<file path="config.mk">
export PLATFORM = ihp-sg13g2
export DESIGN_NAME = dram_arbiter
export DESIGN_NICKNAME = d
export VERILOG_FILES = /design/src/rtl/dram_arbiter.sv
export SDC_FILE = /design/constraint.sdc
export NUM_CORES = 1
export LEC_CHECK = 0
export ABC_AREA = 1
export BUFFER_PORTS_ARGS = -buffer_cell sg13g2_buf_2
export CAP_MARGIN = 30
export CORE_UTILIZATION = 47
export CTS_CLUSTER_DIAMETER = 150
export DETAILED_ROUTE_END_ITERATION = 16
export PLACE_DENSITY = 0.78
export RECOVER_POWER = 100
export SYNTH_ARGS = -nofsm -noshare
export SYNTH_HDL_FRONTEND = slang
export SYNTH_SLANG_ARGS = --single-unit
</file>
<file path="constraint.sdc">
create_clock -name clock -period 0.8 [get_ports clock]
set_input_delay 0.16 -clock clock [delete_from_list [all_inputs] [get_ports clock]]
set_output_delay 0.16 -clock clock [all_outputs]
set_load 0.03 [all_outputs]
</file>
<file path="src/rtl/dram_arbiter.sv">
// Two-requester arbiter for a single-port 256 KB data memory.
// Round-robin or fixed priority with IDLE/ISSUE/WAIT sequencing.
module dram_arbiter #(
  parameter int READ_LATENCY = 1,
  parameter int FIXED_PRIO   = 0
) (
  input  logic        clock,
  input  logic        reset,
  input  logic        req0,
  input  logic        req1,
  input  logic        we0,
  input  logic        we1,
  input  logic [17:0] addr0,
  input  logic [17:0] addr1,
  input  logic [7:0]  wdata0,
  input  logic [7:0]  wdata1,
  output logic        gnt0,
  output logic        gnt1,
  output logic        rvalid0,
  output logic        rvalid1,
  output logic [7:0]  rdata0,
  output logic [7:0]  rdata1,
  output logic        busy,
  output logic [17:0] mem_address,
  output logic [7:0]  mem_data,
  output logic        mem_wren,
  input  logic [7:0]  mem_q
);

  typedef enum logic [1:0] {
    IDLE,
    ISSUE,
    WAIT
  } state_t;

  localparam logic       RR       = (FIXED_PRIO == 0);
  localparam logic [1:0] CNT_INIT = 2'(READ_LATENCY - 1);

  state_t      state_q, state_d;
  logic        last_q, last_d;
  logic        sel_q, sel_d;
  logic        wr_q, wr_d;
  logic [1:0]  cnt_q, cnt_d;
  logic [17:0] addr_q, addr_d;
  logic [7:0]  data_q, data_d;
  logic        rvalid0_q, rvalid0_d;
  logic        rvalid1_q, rvalid1_d;
  logic [7:0]  rdata0_q, rdata0_d;
  logic [7:0]  rdata1_q, rdata1_d;
  logic        pick1;

  // Requester 1 wins alone, or on a tie when requester 0 went last.
  assign pick1 = req1 && (!req0 || (RR && !last_q));

  always_comb begin
    state_d   = state_q;
    last_d    = last_q;
    sel_d     = sel_q;
    wr_d      = wr_q;
    cnt_d     = cnt_q;
    addr_d    = addr_q;
    data_d    = data_q;
    rvalid0_d = 1'b0;
    rvalid1_d = 1'b0;
    rdata0_d  = rdata0_q;
    rdata1_d  = rdata1_q;
    unique case (state_q)
      IDLE: begin
        if (req0 || req1) begin
          sel_d   = pick1;
          last_d  = pick1;
          addr_d  = pick1 ? addr1 : addr0;
          data_d  = pick1 ? wdata1 : wdata0;
          wr_d    = pick1 ? we1 : we0;
          state_d = ISSUE;
        end
      end
      ISSUE: begin
        if (wr_q) begin
          state_d = IDLE;
        end else begin
          state_d = WAIT;
          cnt_d   = CNT_INIT;
        end
      end
      WAIT: begin
        if (cnt_q == 2'd0) begin
          state_d = IDLE;
          if (sel_q) begin
            rvalid1_d = 1'b1;
            rdata1_d  = mem_q;
          end else begin
            rvalid0_d = 1'b1;
            rdata0_d  = mem_q;
          end
        end else begin
          cnt_d = cnt_q - 2'd1;
        end
      end
      default: state_d = IDLE;
    endcase
  end

  always_ff @(posedge clock) begin
    if (reset) begin
      state_q   <= IDLE;
      last_q    <= 1'b1;
      sel_q     <= 1'b0;
      wr_q      <= 1'b0;
      cnt_q     <= 2'd0;
      addr_q    <= 18'd0;
      data_q    <= 8'd0;
      rvalid0_q <= 1'b0;
      rvalid1_q <= 1'b0;
      rdata0_q  <= 8'd0;
      rdata1_q  <= 8'd0;
    end else begin
      state_q   <= state_d;
      last_q    <= last_d;
      sel_q     <= sel_d;
      wr_q      <= wr_d;
      cnt_q     <= cnt_d;
      addr_q    <= addr_d;
      data_q    <= data_d;
      rvalid0_q <= rvalid0_d;
      rvalid1_q <= rvalid1_d;
      rdata0_q  <= rdata0_d;
      rdata1_q  <= rdata1_d;
    end
  end

  assign gnt0        = (state_q == ISSUE) && !sel_q;
  assign gnt1        = (state_q == ISSUE) && sel_q;
  assign mem_wren    = (state_q == ISSUE) && wr_q;
  assign busy        = (state_q != IDLE);
  assign mem_address = addr_q;
  assign mem_data    = data_q;
  assign rvalid0     = rvalid0_q;
  assign rvalid1     = rvalid1_q;
  assign rdata0      = rdata0_q;
  assign rdata1      = rdata1_q;

endmodule

</file>
==> results.md, run 1 <==
- Run status: complete, but fails checks
- Failing checks: setup timing
- Xor and xnor area share after synthesis: 0
- Count of vias placed by the detailed router: 2802
- Cell type with the highest aggregate area in the netlist: dfrbpq_1
- Wire length of the first global-routing pass: 19.32 mm
- Destination of the critical timing path: mem_address[12]$_SDFFE_PP0P_
- Skew-Pair Late Insertion Delay: 240 ps
- Slowest stage delay, CP: around 210 ps
- MaxCap Viol Count: 0
- Mean number of vias per cell: approximately 4.9
- Global placement routability congestion: 0.5505
- Routed length on Metal3: 5.062 mm
- Tapcells: 0
- Minimum period implied by the final worst setup slack: 981.2 ps
- Number of global-route vias before repair: 2949
- Final cell count without fillers: 577
- Num CTS Buffers: 9
- Metal4 Wirelength: about 400 µm
- Layout-stage area growth over the synthesis result: 43.78%
- Share of synthesized cell area in and, or, nand and nor gates: 0.3958
- Most common cell after layout, fill and taps aside: buf_2
- Crit path launch: state_q[1]$_SDFFE_PP0P_
- Share of cells above drive strength 1: 0.4922
- Instance count on the critical path: 7
- Number of rows created at floorplan: 28
- Drt initial violations: between 200 and 250
- Worst Setup Start Kind: register
- Die width: 142.6 µm
- Clock-pin slew of the registers on the worst-case setup and hold paths: 50 ps
- Top achievable clock speed: 1.019 GHz
- Sequential standard cell area: about 2500 µm²
- VDD IR-drop max: 0.01525 V
- Critical-path cell list: nor2_2 > inv_4 > nor2_2 > buf_8 > buf_8 > o21ai_1 > nor2_2
- Count of cell types in the netlist: 21
- Diode insertion count for antenna repair: 0
- Final WS setup: -181.2 ps
- Initial core utilization: 0.4803
- Core area: around 11000 µm²
- Gate Count Post-Synth: 351
- Vertical extent of the die: 142.6 µm
- Endpoint required time on the critical path: 900 ps
- Final worst hold slack: 162.2 ps
- Beginning of the worst register-to-register path: state_q[1]$_SDFFE_PP0P_
- Final count of pins violating max slew: 0
- Hold/Removal Path Class: in -> reg
- Cell area after layout: between 7000 and 8000 µm²
- Sequential element share of the synthesized area: 0.4592
- Worst Tran Pin Value: 202.6 ps
- Worst reg-to-reg path cell count: 7
- Number of nets with antenna violations after routing: 0
- Yosys warnings: 1
- Power Dens Cells: 827.4 nW/µm²
- Total routed wire length on the Metal2 layer: approximately 6.9 mm
- Post-synthesis instance area: 5441 µm²
- Dominant combinational cell family by area after synthesis: simple AND/OR/NAND/NOR gates
- Number of H-tree levels: 3
- Mux share of post-synthesis cell area: 0
- Crit end category: register
- Area of placed instances: between 7000 and 8000 µm²
- Max-fanout violation count: 0
- Mapped Avg Cell Area: roughly 16 µm²
- First-pass iteration count of the detailed router: 4
- Overall routed net length: 12.37 mm
- Pin count of the biggest net entering global routing: 9
- Final routed DRC violation total: 0
- Overall fraction of global-route tracks in use: 0.08601
- Buffer and inverter count on the worst path: 3
- CTS hold repair buffers: 0
- Worst flop-to-flop path endpoint: mem_address[12]$_SDFFE_PP0P_
- Number of buffers on the longest clock path: 2
- Cell count after placement: between 500 and 600
- Kind of critical path: reg -> reg
- Setup slack, reg-to-reg: -180 ps
- Synthesized-area fraction occupied by ao, oa, aoi and oai cells: 0.04835
- Reported leakage power: about 270 nW
- Main area contributors after synthesis: dfrbpq_1, nor2_2, nand3_1, nor2_1, o21ai_1
- Number of setup violations in the final report: 55
- Area of the multi-input gates: 2535 µm²
- Data arrival time of the worst path: 1090 ps
- Buffer cell driving the clock tree root: buf_4
- Routed wire per std cell: 21.43 µm
- Clock tree from TritonCTS: done
- Cell with the largest stage delay on the worst path: dfrbpq_2
- Number of placed I/O pins: 114
- Commonest non-fill, non-tap cells in the layout: buf_2, nor2_2, tiehi
- Residual overflow from global routing: 0
- Crit-path max FO: 4
- Number of hold violations in the final report: 0
- Post-synthesis register bit count: 51
- Clock net sink count: 51
- Largest clock skew in the final design: between 9 and 10 ps
- Port-buffer cells: around 110
- Number of nets in the layout: approximately 640
- Worst rel slew slack: 0.9192
- RSZ-0062 raised after global routing: yes
- Total die area: 20330 µm²
- Gate family responsible for the most delay along the worst path: simple AND/OR/NAND/NOR gates
- Number of inserted filler cells in the final layout: 594
- Share of the clock period used by the worst path after layout: 1.227
- Half-perimeter wire length of the detailed placement result: 9.901 mm
- Number of antenna violations at the first check in global routing: 0
- Area share of the largest cell type after synthesis: 0.4592
- Critical Path Most Common Cell: nor2_2
## where the power goes
group | switching [mW] | internal [mW]
Combinational | 0.846 | 0.806
Sequential | 0.0825 | 3.70
Clock | 0.572 | 0.462
## stage by stage
step	setup WS, ps	total power [mW]	TNS, ps	utilization
2_1_floorplan	-52.20	4.765	-1092	-
3_3_place_gp	-90.38	5.226	-2752	0.6366
3_5_place_dp	-136.3	5.267	-3976	0.6366
4_1_cts	-144.6	6.451	-5920	0.6808
5_1_grt	-229.8	6.761	-10240	0.6906
6_report	-181.2	6.473	-6978	0.6906
## worst min-delay path: cells and delay by family
kind,cells,cell delay [ps]
buffers and inverters,1,60
and+or+nand+nor,3,140
## Yosys cell counts
master,count
dfrbpq_1,51
nor2_2,42
nor2_1,37
nand3_1,33
nand2_1,32
o21ai_1,27
nor2b_1,25
nand2_2,20
nor2b_2,19
nand4_1,16
inv_1,14
buf_8,8
buf_1,6
buf_2,6
buf_4,3
inv_2,3
nor3_1,3
a21oi_1,2
buf_16,2
and2_1,1
tiehi,1
## registers in the layout, summed over array words and instances, names as in the netlist
signal       cells
wr_q             1
last_q           1
rvalid1          1
state_q          2
sel_q            1
cnt_q            2
mem_address     18
rvalid0          1
mem_data         8
rdata1           8
rdata0           8
## final cells by class
class	count	area share
tie	51	0.04731
sequential	51	0.3200
timing repair buffer	185	0.2713
multi-input combinational	257	0.3240
clock buffer	11	0.01855
clock inverter	5	0.003479
inverter	17	0.01531
## repair_timing
item / in CTS / in global routing
resized for setup: 34 / 24
pin swaps: 26 / 27
setup buffers: 14 / 1
endpoints found under the setup margin: 52 / 56
hold endpoints to repair: 0 / 0
## layer usage
layer   global-route usage  up-vias  share of wire
Metal4            0.002305        0          0.032
Metal1                   -     1567              -
Metal2              0.2294     1158           0.56
Metal5                   0        -              0
Metal3              0.1249       77           0.41
## cell families after synthesis
logic type	after synthesis
and+or+nand+nor	228
DFF	51
buffers and inverters	42
AOI/OAI and AO/OA	29
other	1
## worst min-delay path by stage
| stage | slack [ps] | depth (start not counted) | from | end |
|---|---|---|---|---|
| detailed placement | 290 | 2 | rdata0[5]$_SDFFE_PP0P_ | rdata0[5]$_SDFFE_PP0P_ |
| global placement | 290 | 2 | rdata1[2]$_SDFFE_PP0P_ | rdata1[2]$_SDFFE_PP0P_ |
| finish | 160 | 4 | addr0[16] | mem_address[16]$_SDFFE_PP0P_ |
| global route | 140 | 4 | addr0[16] | mem_address[16]$_SDFFE_PP0P_ |
| floorplan | 270 | 2 | cnt_q[1]$_SDFFE_PP0P_ | cnt_q[1]$_SDFFE_PP0P_ |
| CTS | 150 | 4 | wdata0[4] | mem_data[4]$_SDFFE_PP0P_ |
No activity file was read; power rests on OpenSTA's default activity.
==> inputs of run 2 (changes only) <==
- GPL_ROUTABILITY_DRIVEN: not set -> 0
- REMOVE_ABC_BUFFERS: not set -> 1
==> run 2 against run 1 <==
The run still ends with setup timing unresolved. Fmax fell by 5.7%. Setup slack lost 59 ps. Clock skew decreased by 0.75 ps. Final cell count is 0.87% lower. Flip-flop and latch count is the same. First-iteration DRC count fell by 30%. Sequential power about the same. Hold slack got worse by 9.4 ps. Die area is the same. Register-to-register slack got worse by 60 ps. Non-clock buffer count is 3 lower. Combinational power is essentially flat. Critical path type unchanged. Largest cell class unchanged. Largest power group unchanged. Highest routed layer unchanged.
==> results.md, run 2 (synthesis gave the netlist of run 1 again) <==
- Run status: complete, but fails checks
- Failing checks: setup timing
- Commonest non-fill, non-tap cells in the layout: buf_2, nor2_2, tiehi
- Overall routed net length: 12.63 mm
- Max-fanout violation count: 0
- Vertical extent of the die: 142.6 µm
- Number of H-tree levels: 3
- Initial core utilization: 0.4803
- Number of nets with antenna violations after routing: 0
- Number of hold violations in the final report: 0
- Final cell count without fillers: between 500 and 600
- Area of placed instances: approximately 7100 µm²
- Setup slack, reg-to-reg: -240 ps
- Port-buffer cells: about 110
- Num CTS Buffers: 9
- Total design power: 6.483 mW
- Cell area after layout: 7824 µm²
- Kind of critical path: reg -> reg
- Reported leakage power: ~280 nW
- First-pass iteration count of the detailed router: 4
- Mean number of vias per cell: roughly 5
- RSZ-0062 raised after global routing: yes
- Crit-path max FO: 4
- Half-perimeter wire length of the detailed placement result: between 9 and 10 mm
- Layout-stage area growth over the synthesis result: 43.78%
- Skew-Pair Late Insertion Delay: 240 ps
- Total die area: between 20000 and 25000 µm²
- Final WS setup: -240.4 ps
- CTS hold repair buffers: 0
- Top achievable clock speed: 0.9612 GHz
- Drt initial violations: approximately 150
- Endpoint required time on the critical path: 900 ps
- Number of global-route vias before repair: 3048
- Wire length of the first global-routing pass: between 15 and 20 mm
- Die width: 142.6 µm
- Flip-flop count of the largest register, all copies and words added: 18
- Hold/Removal Path Class: in -> reg
- Pin count of the biggest net entering global routing: 9
- Number of inserted filler cells in the final layout: 551
- Worst rel slew slack: 0.9149
- Number of buffers on the longest clock path: 2
- Core area: 11330 µm²
- Count of vias placed by the detailed router: around 2.8k
- Data arrival time of the worst path: 1140 ps
- Clock net sink count: 51
- Number of nets in the layout: 635
- Number of antenna violations at the first check in global routing: 0
- Worst Setup Start Kind: register
- Largest clock skew in the final design: 8.621 ps
- Final routed DRC violation total: 0
- MaxCap Viol Count: 0
- Sequential standard cell area: 2506 µm²
- Final worst hold slack: 152.8 ps
- Cell count after placement: 551
- Share of cells above drive strength 1: 0.5052
- Tapcells: 0
- Share of the clock period used by the worst path after layout: 1.300
- Buffer cell driving the clock tree root: buf_4
- Crit end category: register
- Number of rows created at floorplan: 28
- Most common cell after layout, fill and taps aside: buf_2
- Minimum period implied by the final worst setup slack: 1040 ps
- Residual overflow from global routing: 0
- Power Dens Cells: 828.6 nW/µm²
- Final count of pins violating max slew: 0
- Number of setup violations in the final report: 53
- VDD IR-drop max: about 0.011 V
- Diode insertion count for antenna repair: 0
- Clock-pin slew of the registers on the worst-case setup and hold paths: 50 ps
- Overall fraction of global-route tracks in use: 0.08169
- Worst Tran Pin Value: approximately 210 ps
- Area of the multi-input gates: 2564 µm²
- Routed wire per std cell: 22.09 µm
- Clock tree from TritonCTS: done
- End-of-flow core utilization: 0.6906
- Number of placed I/O pins: 114
==> run 2: changes by cell type in the layout (fill, tap and decap cells not counted), moves of 2 or more <==
| cell | previous run | this run |
|---|---|---|
| buf_8 | 24 | 19 |
| buf_2 | 123 | 119 |
| buf_4 | 16 | 19 |
| nand2_1 | 22 | 19 |
| nand2_2 | 30 | 33 |
| buf_16 | 3 | 5 |
| nor2_1 | 26 | 24 |
| nor2_2 | 53 | 55 |
==> run 2: routing by layer <==
layer | track usage | vias up | wire length (µm)
Metal1 | - | 1560 | -
Metal2 | 0.2031 | 1224 | 6839
Metal3 | 0.1316 | 60 | 5555
Metal4 | 0 | 0 | 239
Metal5 | 0 | - | 0
==> run 2: worst paths after layout <==
path / end / from / cells after the start
setup / recovery: mem_data[1]$_SDFFE_PP0P_ / state_q[1]$_SDFFE_PP0P_ / 8
hold / removal: mem_data[4]$_SDFFE_PP0P_ / wdata0[4] / 4
setup reg to reg: mem_data[1]$_SDFFE_PP0P_ / state_q[1]$_SDFFE_PP0P_ / 8
hold reg to reg: rdata1[6]$_SDFFE_PP0P_ / rdata1[6]$_SDFFE_PP0P_ / 2
==> run 2: layout make-up <==
cell class	count	area share
inverter	17	0.01484
multi-input combinational	257	0.3277
timing repair buffer	182	0.2697
sequential	51	0.3203
tie	51	0.04731
clock inverter	5	0.003479
clock buffer	9	0.01670
==> run 2: worst max-delay path, cell delays in order (launching register included) <==
cell and delay, ps:
dfrbpq_2 210, nor2_2 90, inv_2 50, nor2_2 100, buf_1 120, buf_8 90, buf_8 70, o21ai_1 70
nor2_1 100
==> run 2: metrics by stage <==
step	worst slack (ps)	TNS, ps
floorplan	-712.7	-24150
global placement	-93.27	-2765
detailed placement	-120.5	-3509
CTS	-148.7	-4720
global route	-348.0	-9630
finish	-240.4	-6007
==> run 2: power by group <==
group	internal [mW]	switching (mW)
logic	0.823	0.860
registers	3.71	0.0882
clock network	0.434	0.572
total	4.96	1.52
==> run 2: repair_timing <==
| action | in CTS | in global routing |
|---|---|---|
| pin swaps | 31 | 18 |
| setup buffers | 7 | 5 |
| cloned | 0 | 0 |
| setup endpoints to repair | 51 | 55 |
| resized for setup | 55 | 27 |
==> inputs of run 3 (changes only) <==
- SETUP_SLACK_MARGIN: not set -> 0.2
==> run 3 against run 2 <==
The run still ends with setup timing unresolved. Non-clock buffer count rose by 39. Setup slack improved by 44 ps. Clock skew rose by 0.80 ps. Count of clock-buffer cells in the layout did not move. Fmax rose by 4.4%. Flip-flop and latch count did not move. Sequential share of layout area fell by 3.0 points. Final cell count rose by 6.8%. Combinational power rose by 18%. Power rose by 5.9%.
==> results.md, run 3 (synthesis gave the netlist of run 1 again) <==
- Hold/Removal Path Class: in -> reg
- Gate family responsible for the most delay along the worst path: simple AND/OR/NAND/NOR gates
- Port-buffer cells: roughly 110
- Power share of the combinational group: 0.289
- Slowest stage delay, CP: 210 ps
- Part of the total power dissipated in the clock network: 0.150
- Final WS setup: -196.8 ps
- Total die area: about 20000 µm²
- Final count of pins violating max slew: 0
- Switching portion of total power: 0.2354
- Crit-path max FO: 8
- Number of setup violations in the final report: 55
- Clock net sink count: 51
- Reported leakage power: 255.6 nW
- Int Pwr: approximately 5.2 mW
- Residual overflow from global routing: 0
- Crit end category: register
- Critical-path cell list: nor2_2 > inv_2 > nor2_2 > buf_8 > buf_2 > nand2_2 > nor2_2 > nor2_2
- Number of nets with antenna violations after routing: 0
- First-pass iteration count of the detailed router: 4
- Count of vias placed by the detailed router: 3101
- Vertical extent of the die: around 140 µm
- Overall routed net length: 14.01 mm
- Power share of the sequential group: 0.561
- Power Dens Cells: 782.0 nW/µm²
- Number of global-route vias before repair: between 3k and 4k
- Final routed DRC violation total: 0
- Number of placed I/O pins: 114
- Commonest non-fill, non-tap cells in the layout: buf_2, buf_1, nor2_2
- Number of nets in the layout: between 600 and 700
- Worst rel slew slack: 0.9271
- Share of cells above drive strength 1: 0.5303
- Clock tree from TritonCTS: done
- Total routed wire length on the Metal2 layer: approximately 7.6 mm
- RSZ-0062 raised after global routing: yes
- Data arrival time of the worst path: 1110 ps
- Number of rows created at floorplan: 28
- Number of hold violations in the final report: 0
- Power spent charging and discharging nets: ~1.6 mW
- Minimum period implied by the final worst setup slack: 996.8 ps
- Number of H-tree levels: 3
- Top achievable clock speed: 1.003 GHz
- Endpoint required time on the critical path: ~920 ps
- Buffer and inverter count on the worst path: 3
- Worst Setup Start Kind: register
- Total design power: 6.863 mW
- VDD IR-drop max: 0.02140 V
- Critical Path Most Common Cell: nor2_2
- Number of inserted filler cells in the final layout: 462
- Drt initial violations: 160
- CTS hold repair buffers: 0
- Num CTS Buffers: 9
- Overall fraction of global-route tracks in use: 0.09250
- Half-perimeter wire length of the detailed placement result: roughly 9.9 mm
- Setup TNS: -7557 ps
- Routed length on Metal3: 5.886 mm
- Pin count of the biggest net entering global routing: 9
- Kind of critical path: reg -> reg
- Failing checks: setup timing
- Skew-Pair Late Insertion Delay: between 200 and 250 ps
- Initial core utilization: 0.4803
- Die width: 142.6 µm
- Number of buffers on the longest clock path: 2
- MaxCap Viol Count: 0
- Mean number of vias per cell: 5.075
- Wire length of the first global-routing pass: approximately 21 mm
- Worst Tran Pin Value: around 180 ps
- Layout-stage area growth over the synthesis result: 61.29%
- Diode insertion count for antenna repair: 0
- Buffer cell driving the clock tree root: buf_4
- Metal4 Wirelength: 549 µm
- Routed wire per std cell: between 20 and 25 µm
- Flip-flop count of the largest register, all copies and words added: 18
- Run status: complete, but fails checks
- Tapcells: 0
- Cell with the largest stage delay on the worst path: dfrbpq_2
- Largest clock skew in the final design: 9.418 ps
- Max-fanout violation count: 0
- Core area: 11330 µm²
- Clock-pin slew of the registers on the worst-case setup and hold paths: roughly 60 ps
- Most common cell after layout, fill and taps aside: buf_2
- Share of the clock period used by the worst path after layout: 1.246
- Number of antenna violations at the first check in global routing: 0
==> run 3: final timing paths <==
check                           from                          end  slack (ps)  cells after the start
max          state_q[1]$_SDFFE_PP0P_  mem_address[5]$_SDFFE_PP0P_        -200                      8
min                        wdata0[4]     mem_data[4]$_SDFFE_PP0P_         170                      4
max reg2reg  state_q[1]$_SDFFE_PP0P_  mem_address[5]$_SDFFE_PP0P_        -200                      8
min reg2reg    cnt_q[1]$_SDFFE_PP0P_        cnt_q[1]$_SDFFE_PP0P_         330                      2
==> run 3: worst reg2reg max path, delay by kind of cell, from the launching register on <==
family	cells	stage delay, ps
flops	1	210
buf+inv	3	300
simple gates	5	380
==> run 3: final cells by class <==
cell class              count  area, µm²  area share
repair buffers            221       2987      0.3403
inverters                  17      116.1     0.01323
flip-flops and latches     51       2546      0.2901
clock inverters             5      27.22    0.003101
tie cells                  51      370.1     0.04217
clock buffers               9      130.6     0.01489
multi-input cells         257       2600      0.2963
==> run 3: metrics by stage <==
step                      hold WS [ps]  instances  utilization  setup slack, ps  instance area [µm²]
after floorplan                  212.7        376            -           -712.7                 5383
after global placement           282.7        551       0.6244           -93.27                 7074
after detailed placement         295.9        551       0.6244           -120.5                 7074
after CTS                        138.2        602       0.7518           -148.7                 8517
after global routing             143.0        611       0.7747           -272.7                 8776
final                            165.0        611       0.7747           -196.8                 8776
==> run 3: per-layer routing <==
| layer | GRT usage | vias to the layer above | part of all wire |
|---|---|---|---|
| Metal5 | 0 | - | 0 |
| Metal4 | 0.002536 | 0 | 0.039 |
| Metal3 | 0.1383 | 86 | 0.42 |
| Metal2 | 0.2414 | 1376 | 0.54 |
| Metal1 | - | 1639 | - |
==> run 3: what timing repair did <==
item,in CTS,in global routing
setup endpoints to repair,99,99
setup buffers,37,9
pin swaps,32,26
gates resized for setup,179,34
cloned,0,0
==> run 3: power by group through the flow <==
stage	registers (mW)	clock network, mW	logic [mW]
2_1_floorplan	3.98	0	0.600
3_3_place_gp	3.83	0	1.32
3_5_place_dp	3.84	0	1.35
4_1_cts	3.86	1.04	1.81
5_1_grt	3.86	1.15	2.12
6_report	3.85	1.03	1.99
